<file path="config.mk">
export PLATFORM = ihp-sg13g2
export DESIGN_NAME = sw_alloc_rr
export DESIGN_NICKNAME = d
export VERILOG_FILES = /design/src/rtl/noc_pkg.sv /design/src/rtl/rr_arb5.sv /design/src/rtl/sw_alloc_rr.sv
export SDC_FILE = /design/constraint.sdc
export NUM_CORES = 1
export LEC_CHECK = 0
export BUFFER_PORTS_ARGS = -buffer_cell sg13g2_buf_2
export CORE_ASPECT_RATIO = 0.9
export CORE_UTILIZATION = 49
export CTS_CLUSTER_DIAMETER = 200
export DETAILED_ROUTE_END_ITERATION = 16
export PLACE_DENSITY = 0.66
export SLEW_MARGIN = 20
export SYNTH_ARGS = -nofsm -noshare
export SYNTH_HDL_FRONTEND = slang
export SYNTH_SLANG_ARGS = --single-unit
</file>
<file path="constraint.sdc">
create_clock -name clk -period 6 [get_ports clk]
set_input_delay 0.3 -clock clk [delete_from_list [all_inputs] [get_ports clk]]
set_output_delay 0.3 -clock clk [all_outputs]
set_load 0.05 [all_outputs]
</file>
<file path="src/rtl/noc_pkg.sv">
// Shared mesh-router constants, port codes and switch-allocator state type.
package noc_pkg;

    localparam int NPORTS = 5;
    localparam int PW     = 3;

    localparam logic [PW-1:0] PORT_E     = 3'd0;
    localparam logic [PW-1:0] PORT_W     = 3'd1;
    localparam logic [PW-1:0] PORT_N     = 3'd2;
    localparam logic [PW-1:0] PORT_S     = 3'd3;
    localparam logic [PW-1:0] PORT_LOCAL = 3'd4;

    typedef enum logic {
        OS_IDLE,
        OS_LOCKED
    } out_state_e;

    // Round-robin successor of a port index, wrapping Inject/Eject back to East.
    function automatic logic [PW-1:0] next_port(input logic [PW-1:0] p);
        return (p >= PORT_LOCAL) ? PORT_E : p + 3'd1;
    endfunction

endpackage

</file>
<file path="src/rtl/rr_arb5.sv">
// Combinational 5-way round-robin picker: first set request scanning from ptr upward, modulo 5.
module rr_arb5
    import noc_pkg::*;
(
    input  logic [NPORTS-1:0] req,
    input  logic [PW-1:0]     ptr,
    output logic [NPORTS-1:0] gnt,
    output logic              valid
);

    logic          found;
    logic [PW-1:0] idx;

    always_comb begin
        gnt   = '0;
        found = 1'b0;
        idx   = '0;
        for (int k = 0; k < NPORTS; k++) begin
            idx = PW'((int'(ptr) + k) % NPORTS);
            if (!found && req[idx]) begin
                gnt[idx] = 1'b1;
                found    = 1'b1;
            end
        end
    end

    assign valid = |req;

endmodule

</file>
<file path="src/rtl/sw_alloc_rr.sv">
// Round-robin switch allocator with per-output wormhole locking for the 5-port mesh router.
module sw_alloc_rr
    import noc_pkg::*;
(
    input  logic                 clk,
    input  logic                 reset,
    input  logic [NPORTS-1:0]    req,
    input  logic [NPORTS*PW-1:0] req_out,
    input  logic [NPORTS-1:0]    req_tail,
    input  logic [NPORTS-1:0]    out_en,
    output logic [NPORTS-1:0]    grant,
    output logic [NPORTS*PW-1:0] xbar_sel,
    output logic [NPORTS-1:0]    xbar_vld,
    output logic [NPORTS-1:0]    busy
);

    out_state_e        state_q [NPORTS];
    out_state_e        state_d [NPORTS];
    logic [PW-1:0]     owner_q [NPORTS];
    logic [PW-1:0]     owner_d [NPORTS];
    logic [PW-1:0]     ptr_q   [NPORTS];
    logic [PW-1:0]     ptr_d   [NPORTS];

    logic [NPORTS-1:0] locked_by [NPORTS];
    logic [NPORTS-1:0] arb_req   [NPORTS];
    logic [NPORTS-1:0] arb_gnt   [NPORTS];
    logic [NPORTS-1:0] arb_vld;

    logic [NPORTS-1:0]    grant_d;
    logic [NPORTS*PW-1:0] sel_d;
    logic [NPORTS-1:0]    vld_d;
    logic [NPORTS-1:0]    busy_d;

    always_comb begin
        for (int o = 0; o < NPORTS; o++) begin
            for (int i = 0; i < NPORTS; i++) begin
                locked_by[o][i] = (state_q[o] == OS_LOCKED) && (owner_q[o] == PW'(i));
            end
        end
    end

    // A head that just won is masked for one cycle since grant has not yet popped it upstream.
    logic other_lock;
    always_comb begin
        other_lock = 1'b0;
        for (int o = 0; o < NPORTS; o++) begin
            arb_req[o] = '0;
            for (int i = 0; i < NPORTS; i++) begin
                other_lock = 1'b0;
                for (int o2 = 0; o2 < NPORTS; o2++) begin
                    if (o2 != o && locked_by[o2][i]) begin
                        other_lock = 1'b1;
                    end
                end
                arb_req[o][i] = req[i] && (req_out[i*PW +: PW] == PW'(o)) && !grant[i]
                                && !other_lock
                                && ((state_q[o] == OS_IDLE) || locked_by[o][i]);
            end
        end
    end

    for (genvar o = 0; o < NPORTS; o++) begin : g_arb
        rr_arb5 u_arb (
            .req   (arb_req[o]),
            .ptr   (ptr_q[o]),
            .gnt   (arb_gnt[o]),
            .valid (arb_vld[o])
        );
    end

    logic [PW-1:0] win;
    always_comb begin
        grant_d = '0;
        sel_d   = '0;
        vld_d   = '0;
        busy_d  = '0;
        win     = '0;
        for (int o = 0; o < NPORTS; o++) begin
            state_d[o] = state_q[o];
            owner_d[o] = owner_q[o];
            ptr_d[o]   = ptr_q[o];
            win        = '0;
            for (int i = 0; i < NPORTS; i++) begin
                if (arb_gnt[o][i]) begin
                    win = PW'(i);
                end
            end
            if (arb_vld[o] && out_en[o]) begin
                grant_d              = grant_d | arb_gnt[o];
                sel_d[o*PW +: PW]    = win;
                vld_d[o]             = 1'b1;
                if (|(arb_gnt[o] & req_tail)) begin
                    state_d[o] = OS_IDLE;
                    ptr_d[o]   = next_port(win);
                end else begin
                    state_d[o] = OS_LOCKED;
                    owner_d[o] = win;
                end
            end
            busy_d[o] = (state_d[o] == OS_LOCKED);
        end
    end

    always_ff @(posedge clk) begin
        if (!reset) begin
            for (int o = 0; o < NPORTS; o++) begin
                state_q[o] <= OS_IDLE;
                owner_q[o] <= '0;
                ptr_q[o]   <= '0;
            end
            grant    <= '0;
            xbar_sel <= '0;
            xbar_vld <= '0;
            busy     <= '0;
        end else begin
            for (int o = 0; o < NPORTS; o++) begin
                state_q[o] <= state_d[o];
                owner_q[o] <= owner_d[o];
                ptr_q[o]   <= ptr_d[o];
            end
            grant    <= grant_d;
            xbar_sel <= sel_d;
            xbar_vld <= vld_d;
            busy     <= busy_d;
        end
    end

endmodule

</file>
==> reports/qor.yml, run 1 <==
placed_design:
  port_buffers: 61
  gp_congestion: 0.561
  dp_hpwl_mm: 34.1
yosys:
  synth-seq-cells: 60
  synth_cell_types: 37
  synth_area_um2: 15100
  yosysSeqAreaShare_pct: 19.5
  syn_area_per_cell_um2: 11.5
  synthFlopType: "dfrbpq_1"
  ys.warnings.count: 4
  synthCells: 1317
run_status:
  outcome: "finished, violations left"
  violations: "max-fanout violations"
critical_path:
  crit_family: "simple AND/OR/NAND/NOR gates"
  crit_required_ns: 6.17
  crit_path_cell_trace: "nor2b_2 -> a221oi_1 -> nand3_1 -> nand4_1 -> nor2b_1 -> nand2_2 -> buf_1 -> and4_1 -> and3_1 -> or3_1 -> a221oi_1 -> buf_1 -> and3_1 -> nor3_2"
  start_kind: "flip-flop"
  rr_worst_depth: 14
  worst_path_max_delay_cell: "a221oi_1"
  critical_path_class: "flip-flop to flip-flop"
  worstPathBufferInverterCount: 2
  critPathMaxFanout: 8
  arrival_ns: 3.43
  cp.depth: 14
  crit_path_max_incr_delay_ns: 0.47
  rrSetupSlack_ns: 2.74
  endpoint_kind: "flip-flop"
route:
  metal4_length_mm: 4.18
  drt-total-wl_mm: 42.0
  drt-initial-drc-count: 983
  num_vias: 10216
  route.metal3.wl_mm: 19.1
  drtPass1Iterations: 4
  wl_metal2_mm: 18.5
  avgRoutedWirePerCell_um: 30.6
  viasPerCell: 7.43
  drc: 0
  final_antenna_net_count: 0
clocking:
  cts.repair.resized: 0
  clock-sinks: 60
  clk_pin_slew_worst_paths_ns: 0.03
  cts_buffer_depth: 2
  cts-hold-fix-buffers: 0
  insertion_delay_ns: 0.30
  root_buffer: "buf_8"
  numCtsBuffers: 17
  tritoncts: "done"
  postCtsSetupBuffers: 0
  cts-htree-levels: 4
finish:
  ff_latch_area_um2: 2940
  utilization_pct: 53.0
  layout_common_cells: "146 x nor2_1, 127 x nand2_1, 110 x o21ai_1"
  final_common_cell: "nor2_1"
  multiInputGateArea_um2: 10400
  layout-drive-gt1-share_pct: 8.36
  synthToLayoutAreaGrowth_pct: 5.33
  fillers: 1871
  num_antenna_cells: 0
  nNetsFinal: 1405
timing:
  hold_violations: 0
  period_minus_slack_ns: 3.26
  hold_slack_ns: 0.192
  worst_slew_pin_slew_ns: 0.554
  final_max_slew_viol_count: 0
  drv_fanout: 1
  tns_ns: 0
  rsz0062_at_grt: "no"
  max_slew_margin_pct: 77.9
  setup_violations: 0
  clock_skew_ns: 0.0164
  period_share_pct: 54.4
  max_freq_mhz: 306
job:
  cap_viol_max_count: 0
floorplan:
  start_util_pct: 50.3
  die-area_um2: 44300
  core_area_um2: 30000
  die_w_um: 220
  rows: 43
  fp.dieH_um: 201
  nWellTaps: 0
  io_pins: 62
hold_path:
  hold_path_class: "primary input to flip-flop"
  min_path_cells: 2
grt:
  grt_pass1_wl_mm: 64.2
  grt_max_degree: 17
  grt_pass1_vias: 9502
  grt_use_total_pct: 12.6
  antenna_found_initial: 0
  grt_overflow: 0
power_and_ir_drop:
  pwr_density_cell_nw_per_um2: 90.7
  leakage_uw: 0.932
  ir_drop_mv: 6.77
==> worst reg2reg max path, stage by stage (launching register included) <==
cell      delay (ns)
dfrbpq_1        0.27
nor2b_2         0.12
a221oi_1        0.48
nand3_1         0.44
nand4_1         0.13
nor2b_1         0.18
nand2_2         0.08
buf_1           0.15
and4_1          0.15
and3_1          0.09
or3_1           0.21
a221oi_1        0.39
buf_1           0.25
and3_1          0.17
nor3_2          0.03
==> per-layer routing <==
layer | global-route usage, % | part of all wire (%)
Metal2 | 30.1 | 44
Metal3 | 20.4 | 46
Metal4 | 0.965 | 10
Metal5 | 0 | 0.58
==> path summary, 6_finish.rpt <==
check,start,endpoint
min reg2reg,ptr_q[0][3],ptr_q[0][3]
max reg2reg,owner_q[0][2],owner_q[0][8]
max,owner_q[0][2],owner_q[0][8]
min,reset,ptr_q[0][8]
==> per-stage QoR <==
stage	worst slack (ns)	std cells	area, um2	power, uW
final	2.74	1375	15900	1440
after global routing	2.48	1375	15900	1490
after CTS	2.82	1375	15900	1440
after detailed placement	2.83	1354	15100	874
after global placement	2.97	1354	15100	872
after floorplan	3.47	1376	15500	818
==> area by class of cell <==
| type | count | share of cell area [%] |
|---|---|---|
| tie cells | 60 | 2.74 |
| repair buffers | 131 | 6.68 |
| flip-flops and latches | 60 | 18.5 |
| clock inverters | 4 | 0.137 |
| multi-input cells | 1057 | 65.6 |
| clock buffers | 17 | 4.72 |
| inverters | 46 | 1.61 |
==> state kept, by name, indices dropped and copies added, names as in the netlist <==
signal,flops
owner_q,15
ptr_q,15
xbar_sel,15
busy,5
grant,5
xbar_vld,5
==> power breakdown <==
part,internal [uW],switching [uW]
combinational,96.7,209
clock,401,159
sequential,562,11.1
==> cell usage after synthesis, types with 43 or more instances <==
library cell  number  share of area (%)
o21ai_1          110                6.6
nor3_1            49                2.9
a21oi_1          106                6.4
and2_1            49                2.9
buf_2             50                3.0
nand3_1           67                4.0
nand2_1          127                6.1
buf_1             74                3.6
nor2_1           146                7.0
a221oi_1          66                6.4
dfrbpq_1          60                 19
nand4_1           45                3.2
inv_1             43                1.6
==> cell families (layout without fill, tap and decap cells) <==
group | Yosys count | after routing | share of synthesized area [%]
AOI/OAI and AO/OA | 346 | 346 | 24.5
buffers and inverters | 199 | 198 | 11.4
DFF | 60 | 60 | 19.5
muxes | 21 | 21 | 2.53
other | 1 | 60 | 0.0481
and+or+nand+nor | 690 | 690 | 42.0
Note: power is estimated with default switching activity, not from simulation.
==> run 2, diff against run 1 <==
--- a/config.mk
+++ b/config.mk
@@ -5,12 +5,13 @@
 export SDC_FILE = /design/constraint.sdc
 export NUM_CORES = 1
 export LEC_CHECK = 0
+export ABC_AREA = 1
 export BUFFER_PORTS_ARGS = -buffer_cell sg13g2_buf_2
 export CORE_ASPECT_RATIO = 0.9
 export CORE_UTILIZATION = 49
 export CTS_CLUSTER_DIAMETER = 200
 export DETAILED_ROUTE_END_ITERATION = 16
-export PLACE_DENSITY = 0.66
+export PLACE_DENSITY = 0.67
 export SLEW_MARGIN = 20
 export SYNTH_ARGS = -nofsm -noshare
 export SYNTH_HDL_FRONTEND = slang
==> constraint.sdc (replaced) <==
create_clock -name clk -period 3.29 [get_ports clk]
set_input_delay 0.1645 -clock clk [delete_from_list [all_inputs] [get_ports clk]]
set_output_delay 0.1645 -clock clk [all_outputs]
set_load 0.05 [all_outputs]
==> reports/qor.yml, run 2 <==
floorplan:
  die-area_um2: 39300
  start_util_pct: 50.3
  core_area_um2: 25900
  fp.dieH_um: 190
  io_pins: 62
  nWellTaps: 0
  rows: 40
  die_w_um: 207
clocking:
  root_buffer: "buf_8"
  cts.repair.resized: 0
  cts-hold-fix-buffers: 0
  postCtsSetupBuffers: 0
  tritoncts: "done"
  numCtsBuffers: 17
  clk_pin_slew_worst_paths_ns: 0.03
  cts_buffer_depth: 2
  cts-htree-levels: 4
  insertion_delay_ns: 0.30
  clock-sinks: 60
finish:
  layout_common_cells: "266 x nand2_1, 253 x nor2_1, 145 x inv_1"
  fillers: 1638
  largestRegisters: "owner_q x15, ptr_q x15, xbar_sel x15"
  stdcell_count: 1386
  design_area_um2: 14500
  nNetsFinal: 1416
  num_antenna_cells: 0
  final_common_cell: "nand2_1"
  utilization_pct: 55.8
  synthToLayoutAreaGrowth_pct: 10.8
  layout-drive-gt1-share_pct: 18.7
timing:
  tns_ns: 0
  clock_skew_ns: 0.00368
  period_share_pct: 76.9
  setup_violations: 0
  worst_slew_pin_slew_ns: 0.511
  max_freq_mhz: 395
  final_max_slew_viol_count: 0
  hold_violations: 0
  rsz0062_at_grt: "no"
  hold_slack_ns: 0.0760
  drv_fanout: 1
  period_minus_slack_ns: 2.53
  max_slew_margin_pct: 79.6
critical_path:
  crit_path_cell_trace: "inv_8 -> nor2_2 -> nand3_1 -> nand2_1 -> nand3_1 -> o21ai_1 -> nor2_1 -> a21oi_2 -> nor3_2 -> buf_1 -> nand3_1 -> nand3_1 -> nand2_1 -> nand2_2 -> nor2b_2 -> nand2_2 -> nor2_2 -> nand2_1 -> nand2_1 -> nor2_1"
  start_kind: "flip-flop"
  crit_path_max_incr_delay_ns: 0.32
  rr_worst_depth: 20
  endpoint_kind: "flip-flop"
  critical_path_class: "flip-flop to flip-flop"
  critPathMaxFanout: 8
  worst_path_max_delay_cell: "dfrbpq_1"
  crit_required_ns: 3.47
  arrival_ns: 2.71
yosys:
  syn_area_per_cell_um2: 10.3
  synth_top_area_share_pct: 22.5
  synth_top_area_cell: "dfrbpq_1"
  synth.most_common_cell: "nand2_1"
  synth_area_um2: 13000
  netlist_top_cells_area: "dfrbpq_1 23%, nand2_1 15%, nor2_1 14%"
  synth_cell_types: 34
  synth-seq-cells: 60
  synthFlopType: "dfrbpq_1"
  ys.warnings.count: 4
  synthCells: 1261
  yosysSeqAreaShare_pct: 22.5
  synth_common_cells: "266 x nand2_1, 253 x nor2_1, 141 x inv_1, 116 x nand3_1, 67 x nand2_2"
power_and_ir_drop:
  pwr-share-comb_pct: 25.9
  p_int_uw: 2000
  pwr_density_cell_nw_per_um2: 197
  switching_share_pct: 29.6
  p_clk_share_pct: 35.8
  ir_drop_mv: 8.83
  p_sw_uw: 842
  p_seq_share_pct: 38.2
  leakage_uw: 0.758
route:
  wl_metal2_mm: 14.9
  drc: 0
  metal4_length_mm: 1.05
  drtPass1Iterations: 4
  dr.max_layer_used: "Metal5"
  drt-initial-drc-count: 508
  final_antenna_net_count: 0
  avgRoutedWirePerCell_um: 22.4
  viasPerCell: 5.78
  num_vias: 8014
  drt-total-wl_mm: 31.1
  route.metal3.wl_mm: 14.8
hold_path:
  hold_path_class: "primary input to flip-flop"
  min_path_cells: 3
placed_design:
  dp.cells: 1365
  dpl_cell_area_um2: 13700
  port_buffers: 61
  dp_hpwl_mm: 25.7
  gp_congestion: 0.558
job:
  cap_viol_max_count: 0
run_status:
  violations: "max-fanout violations"
  outcome: "finished, violations left"
grt:
  grt_use_total_pct: 10.7
  grt_overflow: 0
  grt_pass1_wl_mm: 48.7
  grt_max_degree: 17
  antenna_found_initial: 0
  grt_pass1_vias: 7869
## run 2: cell types whose count changed after synthesis, moves of 61 or more
cell and delta:
a221oi_1 -64, buf_1 -68, inv_1 +98, nand2_1 +139
nand2_2 +61, nor2_1 +107, nor2_2 +62, o21ai_1 -77
## run 2: layout make-up
| class | instances | area, um2 | share of cell area, % |
|---|---|---|---|
| sequential | 60 | 2940 | 20.3 |
| inverter | 160 | 945 | 6.54 |
| clock inverter | 4 | 21.8 | 0.151 |
| multi-input combinational | 1013 | 8730 | 60.4 |
| clock buffer | 17 | 749 | 5.19 |
| timing repair buffer | 72 | 633 | 4.38 |
| tie | 60 | 435 | 3.01 |
## run 2: layer usage
metal   up-vias  track usage [%]
Metal1     4210                -
Metal4       10            0.179
Metal5        -            0.352
Metal3      200             18.3
Metal2     3594             24.6
## run 2: power groups by stage
stage	clock network, uW	logic [uW]	registers (uW)
after floorplan	0	551	1100
after global placement	0	723	1090
after detailed placement	0	723	1090
after CTS	1030	727	1090
after global routing	1070	817	1090
final	1020	737	1090
## run 2: path summary, 6_finish.rpt
kind | from | endpoint | slack [ns]
setup / recovery | busy[3] | owner_q[0][9] | 0.76
hold / removal | reset | ptr_q[0][0] | 0.08
setup reg to reg | busy[3] | owner_q[0][9] | 0.76
hold reg to reg | ptr_q[0][8] | ptr_q[0][8] | 0.34
## run 2: cells by family after synthesis
family / after synthesis / share of synthesized area [%]
buffers and inverters: 187 / 10.5
and+or+nand+nor: 896 / 58.2
AOI/OAI and AO/OA: 117 / 8.71
other: 1 / 0.0557
DFF: 60 / 22.5
## run 2: per-stage QoR
stage          power, uW  worst slack (ns)
2_1_floorplan       1650              1.16
3_3_place_gp        1820             0.801
3_5_place_dp        1820             0.803
4_1_cts             2850             0.793
5_1_grt             2980             0.521
6_report            2840             0.759
## run 2: critical path, delay by kind of cell (launching register included)
kind | cells | cell delay (ns)
and+or+nand+nor | 16 | 1.62
DFF | 1 | 0.32
AOI/OAI and AO/OA | 2 | 0.29
buffers and inverters | 2 | 0.20
==> run 3, diff against run 2 <==
==> constraint.sdc (replaced) <==
create_clock -name clk -period 2.5 [get_ports clk]
set_input_delay 0.125 -clock clk [delete_from_list [all_inputs] [get_ports clk]]
set_output_delay 0.125 -clock clk [all_outputs]
set_load 0.05 [all_outputs]
==> reports/qor.yml, run 3 (same netlist as run 2, synthesis figures left out) <==
timing:
  max_slew_margin_pct: 87.8
  period_minus_slack_ns: 2.33
  drv_fanout: 1
  clock_skew_ns: 0.00361
  period_share_pct: 93.2
  tns_ns: 0
  layout_setup_ws_ns: 0.169
  worst_slew_pin_slew_ns: 0.306
  final_max_slew_viol_count: 0
  setup_violations: 0
  hold_violations: 0
  max_freq_mhz: 429
finish:
  fillers: 1603
  largestRegisters: "owner_q x15, ptr_q x15, xbar_sel x15"
  num_antenna_cells: 0
  layout-drive-gt1-share_pct: 19.3
  final_common_cell: "nand2_1"
  synthToLayoutAreaGrowth_pct: 12.6
  nNetsFinal: 1440
  stdcell_count: 1410
  layout_common_cells: "266 x nand2_1, 249 x nor2_1, 145 x inv_1"
critical_path:
  critical_path_class: "flip-flop to flip-flop"
  worst_path_max_delay_cell: "dfrbpq_1"
  critPathMaxFanout: 6
  crit_path_max_incr_delay_ns: 0.26
  cp_common_cell: "nor2_1"
  rrSetupSlack_ns: 0.17
  start_kind: "flip-flop"
  worstPathBufferInverterCount: 2
  endpoint_kind: "flip-flop"
  crit_required_ns: 2.67
  crit_path_cell_trace: "nor2_2 -> nand3_1 -> nand3_1 -> nor2_1 -> inv_1 -> nor2_1 -> inv_1 -> nand2_2 -> nor2_2 -> a22oi_1 -> nand2_1 -> nor2_1 -> a21oi_1 -> nor2b_1 -> nand3_1 -> a21oi_1 -> nor2_1"
  crit_family: "simple AND/OR/NAND/NOR gates"
  arrival_ns: 2.50
route:
  avgRoutedWirePerCell_um: 22.4
  route.metal3.wl_mm: 14.9
  wl_metal2_mm: 15.1
  metal4_length_mm: 1.30
  drt-initial-drc-count: 536
  drt-total-wl_mm: 31.6
  num_vias: 8211
  drc: 0
  drtPass1Iterations: 5
  viasPerCell: 5.82
  final_antenna_net_count: 0
clocking:
  tritoncts: "done"
  numCtsBuffers: 17
  cts-hold-fix-buffers: 0
  cts-htree-levels: 4
  cts_buffer_depth: 2
  root_buffer: "buf_8"
  clk_pin_slew_worst_paths_ns: 0.03
  insertion_delay_ns: 0.30
  clock-sinks: 60
grt:
  antenna_found_initial: 0
  grt_use_total_pct: 10.8
  grt_overflow: 0
  grt_pass1_vias: 7986
  grt_max_degree: 17
  grt_pass1_wl_mm: 49.3
floorplan:
  start_util_pct: 50.3
  rows: 40
  core_area_um2: 25900
  die-area_um2: 39300
  nWellTaps: 0
  fp.dieH_um: 190
  die_w_um: 207
  io_pins: 62
run_status:
  outcome: "finished, violations left"
  violations: "max-fanout violations"
hold_path:
  hold_path_class: "primary input to flip-flop"
placed_design:
  dp_hpwl_mm: 26.2
  dp.cells: 1380
  port_buffers: 61
  gp_congestion: 0.543
  pre_cts_ws_ns: 0.118
power_and_ir_drop:
  leakage_uw: 0.754
  pwr_density_cell_nw_per_um2: 257
  ir_drop_mv: 11.7
job:
  cap_viol_max_count: 0
run 3: repair_timing:
action | CTS | global route
setup endpoints to repair | 0 | 28
setup buffers | 0 | 9
endpoints found under the hold margin | 0 | 0
gates resized for setup | 0 | 11
run 3: metrics by stage:
stage,hold slack [ns],power [uW],instance area (um2),util [%]
finish,0.103,3770,14700,56.6
global route,0.106,3940,14700,56.6
CTS,0.0857,3760,14600,56.2
detailed placement,0.333,2400,13800,53.2
global placement,0.332,2400,13800,53.2
floorplan,0.281,2180,13500,-
run 3: report_power, final:
group	internal (uW)	switching, uW
logic	307	686
registers	1380	49.5
clock network	961	380
run 3: cell type report:
type,count,area (um2),share of cell area [%]
inverter,160,945,6.44
tie,60,435,2.97
clock buffer,17,749,5.11
sequential,60,2950,20.1
multi-input combinational,1013,8760,59.7
timing repair buffer,96,822,5.60
clock inverter,4,21.8,0.148
run 3: final timing paths:
kind | from | to | cells after the start
worst max-delay path | owner_q[0][3] | grant[2] | 17
worst min-delay path | out_en[4] | xbar_vld[4] | 3
worst max register to register | owner_q[0][3] | grant[2] | 17
worst min register to register | ptr_q[0][9] | ptr_q[0][9] | 2
run 3: routing by layer:
layer / vias up / global-route usage, % / share of wire (%)
Metal2: 3667 / 24.9 / 48
Metal3: 267 / 18.5 / 47
Metal5: - / 0.253 / 0.99
Metal4: 19 / 0 / 4.1
Metal1: 4258 / - / -
run 3: worst reg2reg max path, stage by stage (launching register included):
cell      delay [ns]
dfrbpq_1        0.26
nor2_2          0.09
nand3_1         0.09
nand3_1         0.19
nor2_1          0.23
inv_1           0.18
nor2_1          0.13
inv_1           0.06
nand2_2         0.07
nor2_2          0.05
a22oi_1         0.07
nand2_1         0.06
nor2_1          0.16
a21oi_1         0.17
nor2b_1         0.13
nand3_1         0.13
a21oi_1         0.09
nor2_1          0.04
